[src/rtl/tick_period_meter.sv]
// Measures the clk-cycle spacing between rising edges of an asynchronous tick and
// reports the last period as packed BCD, saturating at all nines with an overflow flag.
module tick_period_meter #(
  parameter int unsigned DIGITS      = 4,
  parameter int unsigned SYNC_STAGES = 2
) (
  input  logic                  clk,
  input  logic                  rst_n,
  input  logic                  tick_in,
  input  logic                  enable,
  output logic [4*DIGITS-1:0]   period_bcd,
  output logic                  valid,
  output logic                  overflow,
  output logic                  busy
);

  localparam int unsigned W = 4 * DIGITS;
  localparam logic [W-1:0] FullScale = {DIGITS{4'h9}};
  localparam logic [W-1:0] CntOne    = {{(W-1){1'b0}}, 1'b1};

  typedef enum logic [0:0] {StIdle, StMeasure} state_e;

  state_e                 state_q, state_d;
  logic [SYNC_STAGES-1:0] sync_q;
  logic                   hist_q;
  logic                   tick_edge;
  logic [W-1:0]           cnt_q, cnt_d;
  logic                   sat_q, sat_d;
  logic [W-1:0]           period_q, period_d;
  logic                   ovf_q, ovf_d;
  logic                   valid_q, valid_d;
  logic                   busy_q;

  // Ripple-carry increment across cascaded BCD digits.
  function automatic logic [W-1:0] bcd_inc(input logic [W-1:0] v);
    logic [W-1:0] r;
    logic         carry;
    r     = v;
    carry = 1'b1;
    for (int i = 0; i < int'(DIGITS); i++) begin
      if (carry) begin
        if (v[4*i +: 4] == 4'd9) begin
          r[4*i +: 4] = 4'd0;
        end else begin
          r[4*i +: 4] = v[4*i +: 4] + 4'd1;
          carry       = 1'b0;
        end
      end
    end
    return r;
  endfunction

  assign tick_edge = sync_q[SYNC_STAGES-1] & ~hist_q;

  always_ff @(posedge clk or negedge rst_n) begin
    if (!rst_n) begin
      sync_q <= '0;
      hist_q <= 1'b0;
    end else begin
      sync_q <= {sync_q[SYNC_STAGES-2:0], tick_in};
      hist_q <= sync_q[SYNC_STAGES-1];
    end
  end

  always_comb begin
    state_d  = state_q;
    cnt_d    = cnt_q;
    sat_d    = sat_q;
    period_d = period_q;
    ovf_d    = ovf_q;
    valid_d  = 1'b0;
    case (state_q)
      StIdle: begin
        cnt_d = '0;
        sat_d = 1'b0;
        if (enable && tick_edge) begin
          cnt_d   = CntOne;
          state_d = StMeasure;
        end
      end
      StMeasure: begin
        // Losing enable wins over a coincident edge: abort without a result.
        if (!enable) begin
          state_d = StIdle;
          cnt_d   = '0;
          sat_d   = 1'b0;
        end else if (tick_edge) begin
          period_d = cnt_q;
          ovf_d    = sat_q;
          valid_d  = 1'b1;
          cnt_d    = CntOne;
          sat_d    = 1'b0;
        end else if (cnt_q == FullScale) begin
          sat_d = 1'b1;
        end else begin
          cnt_d = bcd_inc(cnt_q);
        end
      end
      default: begin
        state_d = StIdle;
        cnt_d   = '0;
        sat_d   = 1'b0;
      end
    endcase
  end

  always_ff @(posedge clk or negedge rst_n) begin
    if (!rst_n) begin
      state_q  <= StIdle;
      cnt_q    <= '0;
      sat_q    <= 1'b0;
      period_q <= '0;
      ovf_q    <= 1'b0;
      valid_q  <= 1'b0;
      busy_q   <= 1'b0;
    end else begin
      state_q  <= state_d;
      cnt_q    <= cnt_d;
      sat_q    <= sat_d;
      period_q <= period_d;
      ovf_q    <= ovf_d;
      valid_q  <= valid_d;
      busy_q   <= (state_d == StMeasure);
    end
  end

  assign period_bcd = period_q;
  assign overflow   = ovf_q;
  assign valid      = valid_q;
  assign busy       = busy_q;

endmodule

[config.mk]
export PLATFORM = asap7
export DESIGN_NAME = tick_period_meter
export DESIGN_NICKNAME = d
export VERILOG_FILES = /design/src/rtl/tick_period_meter.sv
export SDC_FILE = /design/constraint.sdc
export NUM_CORES = 1
export LEC_CHECK = 0
export BUFFER_PORTS_ARGS = -buffer_cell BUFx4_ASAP7_75t_R
export CORE_ASPECT_RATIO = 1.1
export CORE_MARGIN = 1.5
export CORE_UTILIZATION = 55
export CORNER = BC
export DETAILED_ROUTE_END_ITERATION = 10
export HOLD_SLACK_MARGIN = 3.0
export PLACE_DENSITY = 0.81
export SKIP_CTS_REPAIR_TIMING = 1
export SYNTH_ARGS = -nofsm -noshare
export SYNTH_HDL_FRONTEND = slang
export SYNTH_SLANG_ARGS = --single-unit
[constraint.sdc]
# times in ps, capacitances in fF
create_clock -name clk -period 250 [get_ports clk]
set_clock_uncertainty 5 [all_clocks]
set_input_delay 25 -clock clk [delete_from_list [all_inputs] [get_ports clk]]
set_output_delay 25 -clock clk [all_outputs]
set_load 0.5 [all_outputs]
==> results of run 1 <==
==> power groups by stage <==
stage                     clock network (mW)  registers, mW  logic (mW)
after floorplan                            0          0.224      0.0670
after global placement                     0          0.226       0.120
after detailed placement                   0          0.227       0.121
after CTS                              0.144          0.221       0.121
after global routing                   0.152          0.223       0.129
final                                  0.143          0.221       0.122
==> path summary, 6_finish.rpt <==
kind                            slack, ps       from  cells after the start             to
worst max-delay path                   48   cnt_q[8]                      5      cnt_q[14]
worst min-delay path                    6      rst_n                      3  period_bcd[0]
worst max register to register         48   cnt_q[8]                      5      cnt_q[14]
worst min register to register         25  sync_q[0]                      1      sync_q[1]
max in group asynchronous             182      rst_n                      4       cnt_q[4]
min in group clk                       12     enable                      4       cnt_q[0]
==> cell families after synthesis <==
| kind of cell | after synthesis |
|---|---|
| flops | 39 |
| other cells | 1 |
| compound gates | 46 |
| simple gates | 63 |
| xor+xnor | 3 |
| buf+inv | 47 |
==> tightest hold or removal path: stages <==
cell,delay (ps)
BUFx2,10
BUFx2,11
BUFx4,25
==> final cells by class <==
type,instances,area [sq um]
Sequential cell,39,14.8
Fill cell,273,14.8
Multi-Input combinational cell,112,11.6
Timing Repair Buffer,31,2.92
Inverter,40,1.87
Tie cell,39,1.71
Tap cell,54,1.57
Clock buffer,7,0.714
Clock inverter,1,0.0875
==> cells in the mapped netlist, drive strengths merged <==
cell type and instances:
AO31 1, XOR2 1, TIEHI 1, NOR2 3, OA21 25, OR3 4, AND3 9, AOI21 3
BUF 7, AND4 8, AO32 2, INV 40, OAI21 5, OA22 1, OR2 1, OA211 3
NOR3 1, AND2 3, DFFASRHQN 39, OR5 2, AO211 1, OR4 10, XNOR2 2, AND5 1
NAND2 21, AO21 5
==> registers in the layout, summed over array words and instances (netlist names) <==
name,flops
period_bcd,16
overflow,1
sync_q,2
valid,1
busy,1
hist_q,1
sat_q,1
cnt_q,16
==> layer usage <==
layer,vias to the layer above,GRT usage (%),wire length (microns)
M1,762,-,-
M2,1138,12.8,192
M3,97,10.8,235
M4,16,2.07,30
M5,0,1.68,10
M6,0,0,0
M7,-,0,0
==> stage by stage <==
step	util, %	cells
5_1_grt	70.4	323
6_report	70.4	323
2_1_floorplan	-	237
4_1_cts	69.3	315
3_3_place_gp	67.7	307
3_5_place_dp	67.7	307
==> results.json, run 1 <==
{
  "slew_headroom_pct": 72.0,
  "hpwl_microns": 339,
  "clkPwrFrac_pct": 29.5,
  "synthAdderAreaFrac_pct": 0,
  "vdd.ir_drop.worst_mv": 2.57,
  "synth-compound-area-share_pct": 17.7,
  "grt_max_degree": 40,
  "die_w_microns": 9.90,
  "pre_cts_slack_ps": 53.6,
  "ant_nets": 0,
  "via_per_inst": 6.23,
  "dieArea_sq_um": 105,
  "grt.overflow.total": 0,
  "timing.hold.ws_ps": 5.84,
  "critPathRequiredTime_ps": 272,
  "clock.fmax_mhz": 4940,
  "grt_util_all_layers_pct": 5.59,
  "critPathCaptureType": "flip-flop",
  "yosys.area_share.xor_xnor_pct": 1.67,
  "synth_comb_area_leader": "simple AND/OR/NAND/NOR gates",
  "maxCapViolCount": 0,
  "firstDrtPassIters": 2,
  "slew_viol_final": 0,
  "cts_tree": "done",
  "die_h_microns": 10.6,
  "fin_ws_ps": 47.5,
  "core_area_sq_um": 50.0,
  "wl_microns": 469,
  "clk_pin_slew_ps": 27,
  "ys_ff_latch": 39,
  "grt_pass1_vias": 1717,
  "p_sw_share_pct": 28.9,
  "clockRootBuffer": "BUFx2",
  "critPathMaxFanout": 6,
  "max_stage_delay_ps": 59,
  "setup-tns-final_ps": 0,
  "critPathKind": "reg2reg",
  "cts_num_sinks": 39,
  "ys_warn_count": 1,
  "hold_viol": 0,
  "rows": 27,
  "portBuffers": 22,
  "clk_latency_ps": 40,
  "finalSetupViolCount": 0,
  "ys_seq_area_share_pct": 51.3,
  "power_density_nw_per_um2": 13800,
  "synth.avg_cell_area_sq_um": 0.145,
  "synth_area_leaders": "DFFASRHQNx1 51%, OA21x2 8.8%, NAND2x1 6.4%",
  "period_minus_slack_ps": 202,
  "area_growth_pct": 22.1,
  "grt_pass1_wl_microns": 770,
  "crit_buf_inv": 1,
  "cp_top_family": "simple AND/OR/NAND/NOR gates",
  "route.detailed.drc": 0,
  "io_pins": 23,
  "numCtsBuffers": 5,
  "num_vias": 2013,
  "cp.arrival_ps": 225,
  "wl_per_cell_microns": 1.45,
  "startpoint_type": "flip-flop",
  "crit_slowest_cell": "DFFASRHQNx1",
  "final_cell_mix": "39 x DFFASRHQNx1, 39 x TIEHIx1, 32 x INVx1",
  "p_int_uw": 346,
  "gp_congestion": 0.515,
  "power.share.sequential_pct": 45.5,
  "power_uw": 487,
  "post-route-period-util_pct": 81.0,
  "synth_top_area_share_pct": 51.3,
  "p_leak_nw": 15.9,
  "drt_iter0_markers": 49,
  "synth_simple_gate_area_share_pct": 20.7,
  "pwr-share-comb_pct": 25.1,
  "synth_cell_types": 30,
  "initial_core_util_pct": 57.7,
  "design_area_sq_um": 35.2,
  "crit_chain": "INVx1 > AND4x1 > AND5x1 > XNOR2x2 > AND2x2",
  "status": "finished, final reports clean",
  "ctsLongestPathBuffers": 2,
  "drive_gt1_share_pct": 32.3,
  "tightest_slew_ps": 89.6,
  "syn-instance-count": 199,
  "netlist_area_sq_um": 28.8,
  "yosysTopAreaCell": "DFFASRHQNx1",
  "nets": 272,
  "diodes": 0,
  "cts.htree.levels": 2,
  "hold_class": "in2async",
  "rsz0062_at_grt": "no",
  "dpl_cell_area_sq_um": 33.8,
  "netSwitchingPower_uw": 141
}
(Power assumes the default switching activity.)
==> run 2: changes to the inputs <==
clock period = 200 ps   (was 250 ps; I/O delays follow)
==> run 2 against run 1 <==
Utilization increased by 2.7 points. Combinational power increased by 28%. Sequential share of layout area decreased by 1.6 points. Global-route usage increased by 0.13 points. Critical endpoint is now cnt_q[11]. Largest cell class unchanged.
==> results.json, run 2 (synthesis gave the netlist of run 1 again) <==
{
  "status": "finished, final reports clean",
  "clockRootBuffer": "BUFx2",
  "firstDrtPassIters": 3,
  "startpoint_type": "flip-flop",
  "power_uw": 603,
  "maxCapViolCount": 0,
  "vdd.ir_drop.worst_mv": 2.94,
  "p_int_uw": 432,
  "initial_core_util_pct": 57.7,
  "clk_pin_slew_ps": 26,
  "die_w_microns": 9.90,
  "grt_pass1_vias": 1742,
  "r2r_setup_slack_ps": 9,
  "numCtsBuffers": 5,
  "fin_ws_ps": 8.60,
  "critPathKind": "reg2reg",
  "setup-tns-final_ps": 0,
  "critPathRequiredTime_ps": 220,
  "period_minus_slack_ps": 191,
  "grt_max_degree": 40,
  "clock.fmax_mhz": 5220,
  "reg2reg_to": "cnt_q[11]",
  "cts_tree": "done",
  "wl_microns": 503,
  "netSwitchingPower_uw": 171,
  "cts_num_sinks": 39,
  "pwr-share-comb_pct": 25.9,
  "r2r_start": "cnt_q[0]",
  "hold_end": "cnt_q[0]",
  "ctsLongestPathBuffers": 2,
  "drive_gt1_share_pct": 36.1,
  "p_leak_nw": 18.0,
  "hold_depth": 4,
  "critPathMaxFanout": 7,
  "cts.htree.levels": 2,
  "p_sw_share_pct": 28.3,
  "post-route-period-util_pct": 95.7,
  "min-delay-start": "enable",
  "area_growth_pct": 26.8,
  "portBuffers": 22,
  "critPathCaptureType": "flip-flop",
  "routed-wl-m4_microns": 43,
  "grt.overflow.total": 0,
  "core_area_sq_um": 50.0,
  "nets": 288,
  "slew_headroom_pct": 62.1,
  "grt_pass1_wl_microns": 787,
  "finalSetupViolCount": 0,
  "slew_viol_final": 0,
  "drt_iter0_markers": 32,
  "hold_viol": 0,
  "ant_nets": 0,
  "wl_m3_microns": 256,
  "gp_congestion": 0.502,
  "pre_cts_slack_ps": 15.0,
  "clk_latency_ps": 39,
  "grt_util_all_layers_pct": 5.72,
  "power.share.sequential_pct": 45.7,
  "power_density_nw_per_um2": 16500,
  "hold_class": "in2reg",
  "route.detailed.drc": 0,
  "cp.arrival_ps": 211,
  "rsz0062_at_grt": "no",
  "rows": 27,
  "final_cell_mix": "39 x DFFASRHQNx1, 39 x TIEHIx1, 32 x INVx1",
  "num_vias": 2053,
  "die_h_microns": 10.6,
  "r2r_cells": 5,
  "wl_per_cell_microns": 1.48,
  "via_per_inst": 6.06,
  "wl_m2_microns": 191,
  "tightest_slew_ps": 121,
  "hpwl_microns": 359,
  "io_pins": 23,
  "diodes": 0,
  "dieArea_sq_um": 105,
  "clkPwrFrac_pct": 28.4,
  "nFillCells": 271
}
[run 2: worst max-delay path by stage]
stage | startpoint | to | slack (ps)
after detailed placement | cnt_q[4] | cnt_q[11] | 15
after floorplan | cnt_q[8] | cnt_q[14] | 11
after CTS | cnt_q[0] | cnt_q[11] | 11
after global routing | cnt_q[0] | cnt_q[11] | 4
final | cnt_q[0] | cnt_q[11] | 9
after global placement | cnt_q[10] | cnt_q[13] | 16
[run 2: area by class of cell]
class	instances	area, sq um	area share (%)
timing repair buffer	47	4.33	11.8
inverter	40	1.87	5.10
tap	54	1.57	4.31
multi-input combinational	112	11.6	31.6
tie	39	1.71	4.67
clock buffer	8	0.744	2.03
sequential	39	14.8	40.4
[run 2: routing by layer]
| layer | track usage (%) | part of all wire (%) | up-vias |
|---|---|---|---|
| M4 | 1.96 | 8.5 | 18 |
| M5 | 1.60 | 2.4 | 0 |
| M3 | 11.6 | 51 | 120 |
| M6 | 0 | 0 | 0 |
| M7 | 0 | 0 | - |
| M1 | - | - | 794 |
| M2 | 12.6 | 38 | 1121 |
[run 2: per-stage QoR]
stage | instances | cell area (sq um) | util, % | hold slack [ps]
floorplan | 237 | 30.5 | - | -1.90
global placement | 320 | 35.0 | 70.0 | 21.3
detailed placement | 320 | 35.0 | 70.0 | 21.3
CTS | 328 | 35.8 | 71.5 | -22.8
global route | 339 | 36.6 | 73.1 | 6.95
finish | 339 | 36.6 | 73.1 | 7.22
[run 2: power groups by stage]
stage	clock network [mW]	registers, mW	logic, mW
2_1_floorplan	0	0.281	0.0838
3_3_place_gp	0	0.281	0.151
3_5_place_dp	0	0.283	0.153
4_1_cts	0.172	0.276	0.153
5_1_grt	0.180	0.278	0.165
6_report	0.171	0.276	0.156
[run 2: worst max-delay path: stages, from the launching register on]
cell         delay (ps)
DFFASRHQNx1          57
INVx2                14
AND4x1               30
OA211x2              32
AND4x1               25
OR4x1                12
